<file path="src/rtl/sp_rom_arbiter.sv">
// sp_rom_arbiter
// Round-robin arbiter sharing one synchronous single-port ROM (1-cycle
// registered read) between NUM_REQ requesters. Supports lock (burst)
// ownership so one requester can stream reads without interleaving.
//
// Ports:
//   clk        rising-edge clock
//   rst        synchronous active-high reset
//   req_valid  per-requester read request
//   req_lock   per-requester keep-grant, sampled with an accepted beat
//   req_addr   flattened addresses, requester i at [i*ADDR_WIDTH +: ADDR_WIDTH]
//   req_ready  one-hot grant (combinational, never without req_valid)
//   rsp_valid  one-hot response strobe
//   rsp_data   read data, 0 when no response
//   rom_addr   ROM address (granted requester's address, else 0)
//   rom_dout   ROM read data
//
// Optional feature macro: SP_ROM_ARB_RSP_REG_EN
//   defined   -> extra output register, response latency 2 cycles
//   undefined -> response latency 1 cycle, rsp_data muxed from rom_dout
module sp_rom_arbiter #(
  parameter int NUM_REQ    = 4,
  parameter int ADDR_WIDTH = 12,
  parameter int DATA_WIDTH = 36
) (
  input  logic                          clk,
  input  logic                          rst,
  input  logic [NUM_REQ-1:0]            req_valid,
  input  logic [NUM_REQ-1:0]            req_lock,
  input  logic [NUM_REQ*ADDR_WIDTH-1:0] req_addr,
  output logic [NUM_REQ-1:0]            req_ready,
  output logic [NUM_REQ-1:0]            rsp_valid,
  output logic [DATA_WIDTH-1:0]         rsp_data,
  output logic [ADDR_WIDTH-1:0]         rom_addr,
  input  logic [DATA_WIDTH-1:0]         rom_dout
);

  localparam int PW = (NUM_REQ > 1) ? $clog2(NUM_REQ) : 1;

  typedef enum logic {ARB, LOCKED} state_e;

  state_e              state_q, state_d;
  logic [PW-1:0]       ptr_q, ptr_d;
  logic [PW-1:0]       owner_q, owner_d;
  logic [NUM_REQ-1:0]  gnt;
  logic [NUM_REQ-1:0]  tag_q;
  logic [PW-1:0]       idx, sel;
  logic                found;
  logic [DATA_WIDTH-1:0] rsp_gated;

  // Grant / next-state logic. Everything is suppressed while rst is high so
  // no beat can be accepted during reset.
  always_comb begin
    gnt     = '0;
    state_d = state_q;
    ptr_d   = ptr_q;
    owner_d = owner_q;
    found   = 1'b0;
    sel     = '0;
    idx     = '0;
    if (!rst) begin
      case (state_q)
        ARB: begin
          // first valid requester at or after ptr, wrapping modulo NUM_REQ
          for (int k = 0; k < NUM_REQ; k++) begin
            idx = PW'((int'(ptr_q) + k) % NUM_REQ);
            if (!found && req_valid[idx]) begin
              found = 1'b1;
              sel   = idx;
            end
          end
          if (found) begin
            gnt[sel] = 1'b1;
            ptr_d    = PW'((int'(sel) + 1) % NUM_REQ);
            if (req_lock[sel]) begin
              state_d = LOCKED;
              owner_d = sel;
            end
          end
        end
        LOCKED: begin
          // owner dropping valid releases the lock with no grant this cycle
          if (req_valid[owner_q]) begin
            gnt[owner_q] = 1'b1;
            if (!req_lock[owner_q]) begin
              state_d = ARB;
              ptr_d   = PW'((int'(owner_q) + 1) % NUM_REQ);
            end
          end else begin
            state_d = ARB;
            ptr_d   = PW'((int'(owner_q) + 1) % NUM_REQ);
          end
        end
        default: state_d = ARB;
      endcase
    end
  end

  assign req_ready = gnt;

  always_comb begin
    rom_addr = '0;
    for (int i = 0; i < NUM_REQ; i++) begin
      if (gnt[i]) rom_addr = req_addr[i*ADDR_WIDTH +: ADDR_WIDTH];
    end
  end

  // tag_q lines up with the ROM's registered read: it names the owner of
  // rom_dout in the cycle after acceptance.
  always_ff @(posedge clk) begin
    if (rst) begin
      state_q <= ARB;
      ptr_q   <= '0;
      owner_q <= '0;
      tag_q   <= '0;
    end else begin
      state_q <= state_d;
      ptr_q   <= ptr_d;
      owner_q <= owner_d;
      tag_q   <= gnt;
    end
  end

  assign rsp_gated = (|tag_q) ? rom_dout : '0;

`ifdef SP_ROM_ARB_RSP_REG_EN
  logic [NUM_REQ-1:0]    rsp_valid_q;
  logic [DATA_WIDTH-1:0] rsp_data_q;

  always_ff @(posedge clk) begin
    if (rst) begin
      rsp_valid_q <= '0;
      rsp_data_q  <= '0;
    end else begin
      rsp_valid_q <= tag_q;
      rsp_data_q  <= rsp_gated;
    end
  end

  assign rsp_valid = rsp_valid_q;
  assign rsp_data  = rsp_data_q;
`else
  assign rsp_valid = tag_q;
  assign rsp_data  = rsp_gated;
`endif

endmodule

</file>
<file path="config.mk">
export PLATFORM = asap7
export DESIGN_NAME = sp_rom_arbiter
export DESIGN_NICKNAME = d
export VERILOG_FILES = /design/src/rtl/sp_rom_arbiter.sv
export SDC_FILE = /design/constraint.sdc
export NUM_CORES = 1
export LEC_CHECK = 0
export CELL_PAD_IN_SITES_DETAIL_PLACEMENT = 0
export CELL_PAD_IN_SITES_GLOBAL_PLACEMENT = 1
export CORE_MARGIN = 0.5
export CORE_UTILIZATION = 40
export CORNER = WC
export CTS_BUF_LIST = BUFx4_ASAP7_75t_R
export DETAILED_ROUTE_END_ITERATION = 10
export DONT_BUFFER_PORTS = 1
export PLACE_DENSITY = 0.83
export SYNTH_ARGS = -nofsm -noshare
export SYNTH_HDL_FRONTEND = slang
export SYNTH_SLANG_ARGS = --single-unit
</file>
<file path="constraint.sdc">
# times in ps, capacitances in fF
create_clock -name clk -period 887 [get_ports clk]
set_input_delay 44.35 -clock clk [delete_from_list [all_inputs] [get_ports clk]]
set_output_delay 44.35 -clock clk [all_outputs]
set_load 2 [all_outputs]
</file>
==> run_summary.xml, run 1 <==
<?xml version="1.0" encoding="UTF-8"?>
<metrics>
  <group name="clock_tree">
    <metric name="clock_tree_from_tritoncts" unit="">done</metric>
    <metric name="cts-root-to-sink-buffers" unit="">2</metric>
    <metric name="ctsResizeCount" unit="">0</metric>
    <metric name="cts_max_level" unit="">1</metric>
    <metric name="cts_root_buf" unit="">BUFx4_ASAP7_75t_R</metric>
    <metric name="cts_made_buffers" unit="">3</metric>
    <metric name="cts.reportedPaths.clkPinSlew" unit="ps">22</metric>
    <metric name="clk_latency_worst_skew_pair" unit="ps">67</metric>
    <metric name="cts_num_sinks" unit="">9</metric>
  </group>
  <group name="hold_path">
    <metric name="hp-class" unit="">primary input to flip-flop</metric>
  </group>
  <group name="die">
    <metric name="floorplan.core_area" unit="µm²">46.66</metric>
    <metric name="initial_core_util" unit="%">42.03</metric>
    <metric name="die_area" unit="µm²">64.02</metric>
    <metric name="die_height" unit="µm">8.001</metric>
    <metric name="chipWidth" unit="µm">8.001</metric>
    <metric name="ioPinCount" unit="">150</metric>
    <metric name="placement_rows" unit="">25</metric>
  </group>
  <group name="placement">
    <metric name="gp_congestion" unit="">0.6053</metric>
    <metric name="placed_cell_area" unit="µm²">19.71</metric>
    <metric name="detailed_place_hpwl" unit="µm">427.3</metric>
    <metric name="preCtsSetupSlack" unit="ps">363.8</metric>
    <metric name="buffer_ports.inserted" unit="">0</metric>
  </group>
  <group name="route">
    <metric name="remaining_drc_errors" unit="">0</metric>
    <metric name="routedLengthm2" unit="µm">134</metric>
    <metric name="firstDrtPassIters" unit="">4</metric>
    <metric name="routed_via_density" unit="">8.082</metric>
    <metric name="drt_iter0_drc" unit="">61</metric>
    <metric name="dr_wl_m4" unit="µm">92</metric>
    <metric name="dr_total_vias" unit="">1770</metric>
    <metric name="wl" unit="µm">499</metric>
    <metric name="route.detailed.wl_per_inst" unit="µm">2.279</metric>
    <metric name="m3RoutedLength" unit="µm">231</metric>
    <metric name="postRouteAntennaNets" unit="">0</metric>
  </group>
  <group name="sta">
    <metric name="rsz_0062_raised_after_global_routing" unit="">false</metric>
    <metric name="timing_max_transition_violations_final" unit="">0</metric>
    <metric name="total_neg_setup_slack" unit="ps">0</metric>
    <metric name="finalCriticalPeriod" unit="ps">599.6</metric>
    <metric name="setup_slack" unit="ps">287.4</metric>
    <metric name="worst_slew_pin_slew" unit="ps">150.3</metric>
    <metric name="timing.slew.headroom" unit="%">53.03</metric>
    <metric name="report.final.hold_viol_count" unit="">0</metric>
    <metric name="max_freq" unit="MHz">1668</metric>
    <metric name="timing.clock.skew" unit="ps">2.852</metric>
    <metric name="report.final.setup_viol" unit="">0</metric>
    <metric name="timing.hold.ws" unit="ps">9.289</metric>
    <metric name="period_share" unit="%">67.59</metric>
  </group>
  <group name="power_and_ir_drop">
    <metric name="cellLeakagePower" unit="nW">230.3</metric>
    <metric name="finalPower" unit="mW">0.1056</metric>
    <metric name="clockPowerShare" unit="%">9.1</metric>
    <metric name="power.share.sequential" unit="%">17.4</metric>
    <metric name="power.net_switching" unit="mW">0.04950</metric>
    <metric name="switching_share" unit="%">46.88</metric>
    <metric name="cellInternalPower" unit="mW">0.05584</metric>
    <metric name="pwr-share-comb" unit="%">73.5</metric>
    <metric name="powerDensity" unit="mW/mm²">5228</metric>
    <metric name="maximum_vdd_drop" unit="µV">896.3</metric>
  </group>
  <group name="logic_synthesis">
    <metric name="synthesis.area" unit="µm²">19.61</metric>
    <metric name="synthDistinctLibCells" unit="">28</metric>
    <metric name="synth_top_cell_area_share" unit="%">22.75</metric>
    <metric name="synthDominantAreaCellType" unit="">AND2x2_ASAP7_75t_R</metric>
    <metric name="ys_top_cells_by_area" unit="">AND2x2_ASAP7_75t_R (23%), DFFHQNx1_ASAP7_75t_R (13%), AO32x1_ASAP7_75t_R (8.3%), AO221x1_ASAP7_75t_R (7.4%), OA211x2_ASAP7_75t_R (4.8%)</metric>
    <metric name="synth-seq-cells" unit="">9</metric>
    <metric name="post_synth.cell_area_avg" unit="µm²">0.1102</metric>
    <metric name="synth_fp_nets" unit="">272</metric>
    <metric name="yosysWarningCount" unit="">1</metric>
    <metric name="post_synth_inst_count" unit="">178</metric>
    <metric name="synth_seq_area_share" unit="%">13.38</metric>
  </group>
  <group name="outcome">
    <metric name="run_status" unit="">completed</metric>
  </group>
  <group name="setup_path">
    <metric name="cp_num_buf_inv" unit="">1</metric>
    <metric name="timing.critical_path.slowest_cell_delay" unit="ps">118</metric>
    <metric name="worst_path_dominant_cell_family" unit="">compound AO/OA/AOI/OAI gates</metric>
    <metric name="critical_path_peak_fanout" unit="">14</metric>
    <metric name="start_kind" unit="">flip-flop</metric>
    <metric name="worst-setup-path-type" unit="">flip-flop to output pin</metric>
    <metric name="cp_cell_sequence" unit="">INVx1, AO21x1, AO211x2, AO32x1, AO32x1, AO221x1</metric>
    <metric name="setup.worst_path.end_class" unit="">output pin</metric>
    <metric name="slowest_stage" unit="">DFFHQNx1_ASAP7_75t_R</metric>
    <metric name="worst-endpoint-arrival" unit="ps">555</metric>
    <metric name="critPathMostFrequentCell" unit="">AO32x1_ASAP7_75t_R</metric>
    <metric name="timing.critical_path.required" unit="ps">843</metric>
  </group>
  <group name="grt">
    <metric name="groute.usage.overall" unit="%">9.304</metric>
    <metric name="grt-ovfl-total" unit="">0</metric>
    <metric name="number_of_global_route_vias_before_repair" unit="">1737</metric>
    <metric name="grt_start_max_net_pins" unit="">37</metric>
    <metric name="first_pass_grt_wire_length" unit="µm">792</metric>
  </group>
  <group name="final_layout">
    <metric name="area.sequential" unit="µm²">2.624</metric>
    <metric name="layout-area-overhead-vs-synth" unit="%">2.975</metric>
    <metric name="drive_above_1_share" unit="%">48.52</metric>
    <metric name="fillers" unit="">229</metric>
    <metric name="multi_input_area" unit="µm²">14.81</metric>
    <metric name="nNetsFinal" unit="">264</metric>
    <metric name="design_area" unit="µm²">20.19</metric>
    <metric name="antenna_cells" unit="">0</metric>
  </group>
  <group name="flow_run">
    <metric name="maxCapViolations" unit="">0</metric>
  </group>
</metrics>
## flip-flops by register name, summed over array words and instances, names as in the netlist
signal and cells:
rsp_valid 4, owner_q 2, state_q 1, ptr_q 2
## cells in the mapped netlist
cell,n
OR2x2_ASAP7_75t_R,4
AO32x1_ASAP7_75t_R,14
DFFHQNx1_ASAP7_75t_R,9
XOR2x2_ASAP7_75t_R,1
OAI21x1_ASAP7_75t_R,3
AO22x1_ASAP7_75t_R,4
AND2x2_ASAP7_75t_R,51
OA31x2_ASAP7_75t_R,3
AO33x2_ASAP7_75t_R,1
INVx2_ASAP7_75t_R,1
AOI21x1_ASAP7_75t_R,3
AOI211x1_ASAP7_75t_R,1
BUFx3_ASAP7_75t_R,3
AND2x4_ASAP7_75t_R,1
OR4x1_ASAP7_75t_R,3
BUFx2_ASAP7_75t_R,9
AND4x1_ASAP7_75t_R,3
AND3x1_ASAP7_75t_R,4
AO211x2_ASAP7_75t_R,2
AO221x1_ASAP7_75t_R,10
NAND2x1_ASAP7_75t_R,2
AO21x1_ASAP7_75t_R,10
OA211x2_ASAP7_75t_R,8
NOR3x1_ASAP7_75t_R,1
BUFx6f_ASAP7_75t_R,4
INVx1_ASAP7_75t_R,14
OA21x2_ASAP7_75t_R,3
NOR2x1_ASAP7_75t_R,6
## power by group through the flow
stage | clock network, mW | logic [mW] | registers [mW]
4_1_cts | 0.00980 | 0.0776 | 0.0184
5_1_grt | 0.0101 | 0.0808 | 0.0187
3_3_place_gp | 0 | 0.0764 | 0.0186
2_1_floorplan | 0 | 0.0795 | 0.0165
6_report | 0.00963 | 0.0776 | 0.0183
3_5_place_dp | 0 | 0.0772 | 0.0187
## layout make-up
| type | count | share of cell area [%] |
|---|---|---|
| clock buffer | 4 | 2.022 |
| tap | 50 | 7.220 |
| multi-input combinational | 138 | 73.36 |
| sequential | 9 | 13.00 |
| inverter | 15 | 3.321 |
| timing repair buffer | 3 | 1.083 |
## layer usage
metal  track usage (%)  vias up  part of all wire (%)
M1                   -      632                     -
M2               15.32      829                    27
M3               19.23      237                    46
M4               6.498       70                    18
M5               4.236        2                   8.0
M6                   0        0                     0
M7                   0        -                     0
## cell families (layout without fill, tap and decap cells)
family          count (synthesis)  after routing  share of synthesized area, %
simple gates                   75             75                         34.57
compound gates                 62             62                         40.15
buf+inv                        31             22                         11.08
flops                           9              9                         13.38
xor+xnor                        1              1                        0.8178
## worst paths after layout
check                          startpoint                       to  slack (ps)  depth (start not counted)
setup reg to reg    ptr_q[1]$_SDFFE_PP0P_  rsp_valid[2]$_SDFF_PP0_         438                          5
setup / recovery    ptr_q[1]$_SDFFE_PP0P_              rom_addr[5]         287                          6
hold reg to reg   owner_q[1]$_SDFFE_PP0P_  owner_q[1]$_SDFFE_PP0P_         131                          2
hold / removal               req_valid[3]  rsp_valid[3]$_SDFF_PP0_           9                          2
## through the flow
stage               instances  utilization, %
global placement          214           42.25
floorplan                 178               -
detailed placement        214           42.25
finish                    219           43.28
global route              219           43.28
CTS                       219           43.28
## placed cells by master, fill, tap and decap left out, drive strengths merged, types with 4 or more instances in the layout
| master | count |
|---|---|
| AND2 | 52 |
| AO22 | 4 |
| OR2 | 4 |
| NOR2 | 6 |
| AND3 | 4 |
| AO32 | 14 |
| INV | 15 |
| BUF | 7 |
| DFFHQN | 9 |
| OA211 | 8 |
| AO221 | 10 |
| AO21 | 10 |
## timing repair
action | in CTS | in global routing
endpoints found under the hold margin | 3 | 0
setup buffers | 0 | 0
hold buffers | 1 | 0
Note: power is estimated with default switching activity, not from simulation.
==> run 2, diff against run 1 <==
==> constraint.sdc (replaced) <==
# times in ps, capacitances in fF
create_clock -name clk -period 600 [get_ports clk]
set_input_delay 30 -clock clk [delete_from_list [all_inputs] [get_ports clk]]
set_output_delay 30 -clock clk [all_outputs]
set_load 2 [all_outputs]
==> run 2 against run 1 <==
Against the previous run: clock power up 46%; largest cell class unchanged; die area unchanged; largest power group unchanged; sequential power up 50%; hold slack better by 1.4 ps; combinational power up 47%; critical endpoint is now rom_addr[10]; cell area up 0.43%; core utilization up 0.19 points; sequential share of layout area about the same.
==> run_summary.xml, run 2 (synthesis gave the netlist of run 1 again) <==
<?xml version="1.0" encoding="UTF-8"?>
<metrics>
  <group name="outcome">
    <metric name="run_status" unit="">completed</metric>
  </group>
  <group name="route">
    <metric name="routed_via_density" unit="">8.045</metric>
    <metric name="dr_total_vias" unit="">1770</metric>
    <metric name="wl" unit="µm">494</metric>
    <metric name="firstDrtPassIters" unit="">3</metric>
    <metric name="route.detailed.wl_per_inst" unit="µm">2.245</metric>
    <metric name="remaining_drc_errors" unit="">0</metric>
    <metric name="postRouteAntennaNets" unit="">0</metric>
    <metric name="drt_iter0_drc" unit="">31</metric>
  </group>
  <group name="sta">
    <metric name="timing.clock.skew" unit="ps">2.669</metric>
    <metric name="report.final.hold_viol_count" unit="">0</metric>
    <metric name="total_neg_setup_slack" unit="ps">0</metric>
    <metric name="worst_slew_pin_slew" unit="ps">150.2</metric>
    <metric name="timing.slew.headroom" unit="%">53.06</metric>
    <metric name="rsz_0062_raised_after_global_routing" unit="">false</metric>
    <metric name="finalCriticalPeriod" unit="ps">571.1</metric>
    <metric name="period_share" unit="%">95.19</metric>
    <metric name="timing_max_transition_violations_final" unit="">0</metric>
    <metric name="report.final.setup_viol" unit="">0</metric>
    <metric name="max_freq" unit="MHz">1751</metric>
    <metric name="setup_slack" unit="ps">28.87</metric>
  </group>
  <group name="grt">
    <metric name="grt_start_max_net_pins" unit="">37</metric>
    <metric name="first_pass_grt_wire_length" unit="µm">777</metric>
    <metric name="grt-ovfl-total" unit="">0</metric>
    <metric name="number_of_global_route_vias_before_repair" unit="">1702</metric>
    <metric name="groute.usage.overall" unit="%">9.162</metric>
  </group>
  <group name="placement">
    <metric name="buffer_ports.inserted" unit="">0</metric>
    <metric name="gp_congestion" unit="">0.6017</metric>
    <metric name="detailed_place_hpwl" unit="µm">425.1</metric>
    <metric name="preCtsSetupSlack" unit="ps">87.37</metric>
  </group>
  <group name="setup_path">
    <metric name="critical_path_peak_fanout" unit="">14</metric>
    <metric name="worst-setup-path-type" unit="">flip-flop to output pin</metric>
    <metric name="rr_endpoint" unit="">rsp_valid[2]$_SDFF_PP0_</metric>
    <metric name="rr_startpoint" unit="">ptr_q[1]$_SDFFE_PP0P_</metric>
    <metric name="worst_setup_path_startpoint" unit="">ptr_q[1]$_SDFFE_PP0P_</metric>
    <metric name="register_to_register_setup_slack" unit="ps">153</metric>
    <metric name="timing.critical_path.required" unit="ps">570</metric>
    <metric name="setup.worst_path.end_class" unit="">output pin</metric>
    <metric name="start_kind" unit="">flip-flop</metric>
    <metric name="worst-endpoint-arrival" unit="ps">541</metric>
    <metric name="reg2reg_depth" unit="">5</metric>
  </group>
  <group name="final_layout">
    <metric name="most_frequent_standard_cell_in_the_layout_excluding_fill_and_tap_cells" unit="">AND2x2_ASAP7_75t_R</metric>
    <metric name="antenna_cells" unit="">0</metric>
    <metric name="multi_input_area" unit="µm²">14.81</metric>
    <metric name="drive_above_1_share" unit="%">49.41</metric>
    <metric name="nNetsFinal" unit="">265</metric>
    <metric name="fillers" unit="">226</metric>
    <metric name="number_of_flip_flops_in_the_largest_register" unit="">4</metric>
    <metric name="most_used_cells_in_the_layout_excluding_fill_and_tap_cells" unit="">AND2x2_ASAP7_75t_R (51), INVx1_ASAP7_75t_R (14), AO32x1_ASAP7_75t_R (14), AO21x1_ASAP7_75t_R (10), AO221x1_ASAP7_75t_R (10)</metric>
    <metric name="area.sequential" unit="µm²">2.639</metric>
    <metric name="layout-area-overhead-vs-synth" unit="%">3.421</metric>
  </group>
  <group name="clock_tree">
    <metric name="cts_num_sinks" unit="">9</metric>
    <metric name="post-cts-setup-buffer-count" unit="">0</metric>
    <metric name="cts.reportedPaths.clkPinSlew" unit="ps">22</metric>
    <metric name="cts_root_buf" unit="">BUFx4_ASAP7_75t_R</metric>
    <metric name="cts-root-to-sink-buffers" unit="">2</metric>
    <metric name="cts_made_buffers" unit="">3</metric>
    <metric name="cts_max_level" unit="">1</metric>
    <metric name="clock_tree_from_tritoncts" unit="">done</metric>
    <metric name="clk_latency_worst_skew_pair" unit="ps">67</metric>
  </group>
  <group name="die">
    <metric name="floorplan.core_area" unit="µm²">46.66</metric>
    <metric name="initial_core_util" unit="%">42.03</metric>
    <metric name="die_height" unit="µm">8.001</metric>
    <metric name="die_area" unit="µm²">64.02</metric>
    <metric name="placement_rows" unit="">25</metric>
    <metric name="ioPinCount" unit="">150</metric>
    <metric name="chipWidth" unit="µm">8.001</metric>
  </group>
  <group name="hold_path">
    <metric name="hp-class" unit="">primary input to flip-flop</metric>
    <metric name="hold_path_depth" unit="">2</metric>
    <metric name="hold_end" unit="">rsp_valid[1]$_SDFF_PP0_</metric>
    <metric name="min-delay-start" unit="">req_valid[1]</metric>
  </group>
  <group name="power_and_ir_drop">
    <metric name="cellLeakagePower" unit="nW">231.8</metric>
    <metric name="powerDensity" unit="mW/mm²">7684</metric>
    <metric name="maximum_vdd_drop" unit="µV">1303</metric>
  </group>
  <group name="flow_run">
    <metric name="maxCapViolations" unit="">0</metric>
  </group>
</metrics>
-- run 2: cell types whose count changed in the layout (fill, tap and decap cells not counted), sizes merged --
cell  delta
BUF      +1
-- run 2: metrics by stage --
| step | hold slack [ps] | area (µm²) | util [%] | total power, mW | cells |
|---|---|---|---|---|---|
| after global routing | 8.952 | 20.28 | 43.47 | 0.1620 | 220 |
| after floorplan | 50.08 | 19.61 | - | 0.1419 | 178 |
| after detailed placement | 52.17 | 19.71 | 42.25 | 0.1418 | 214 |
| after CTS | 9.588 | 20.27 | 43.44 | 0.1561 | 220 |
| final | 10.68 | 20.28 | 43.47 | 0.1558 | 220 |
| after global placement | 50.81 | 19.71 | 42.25 | 0.1403 | 214 |
-- run 2: worst max-delay path, stage by stage (launching register included) --
cell                  delay [ps]
DFFHQNx2_ASAP7_75t_R         119
AND2x2_ASAP7_75t_R            52
AO21x1_ASAP7_75t_R            44
AO211x2_ASAP7_75t_R           44
AO32x1_ASAP7_75t_R            88
AO32x1_ASAP7_75t_R            66
AO221x1_ASAP7_75t_R           59
-- run 2: per-layer routing --
layer / vias up / track usage [%] / wire length [µm]
M1: 634 / - / -
M3: 235 / 18.35 / 225
M5: 0 / 4.567 / 45
M2: 832 / 14.95 / 126
M4: 69 / 6.940 / 96
M7: - / 0 / 0
M6: 0 / 0 / 0
-- run 2: layout make-up --
| cell class | instances | area share (%) |
|---|---|---|
| multi-input combinational | 138 | 73.04 |
| sequential | 9 | 13.01 |
| tap | 50 | 7.189 |
| inverter | 15 | 3.307 |
| clock buffer | 4 | 2.013 |
| timing repair buffer | 4 | 1.438 |
-- run 2: power breakdown --
| group | switching [mW] | internal, mW | leakage [nW] |
|---|---|---|---|
| clock | 0.00478 | 0.00928 | 6.60 |
| combinational | 0.0622 | 0.0518 | 200 |
| sequential | 0.00579 | 0.0217 | 25.0 |
| total | 0.0728 | 0.0828 | 232 |
-- run 2: timing repair --
item | 4_1_cts | 5_1_grt
resized for setup | 0 | 1
hold endpoints to repair | 4 | 0
hold buffers | 2 | 0
endpoints found under the setup margin | 0 | 8
-- run 2: worst max-delay path by stage --
stage                        end  depth (start not counted)  slack, ps
finish              rom_addr[10]                          6         29
global route         rom_addr[2]                          6         14
detailed placement   rom_addr[0]                          6         87
global placement    rom_addr[10]                          6        103
floorplan            rom_addr[0]                          8        145
CTS                  rom_addr[0]                          6         13
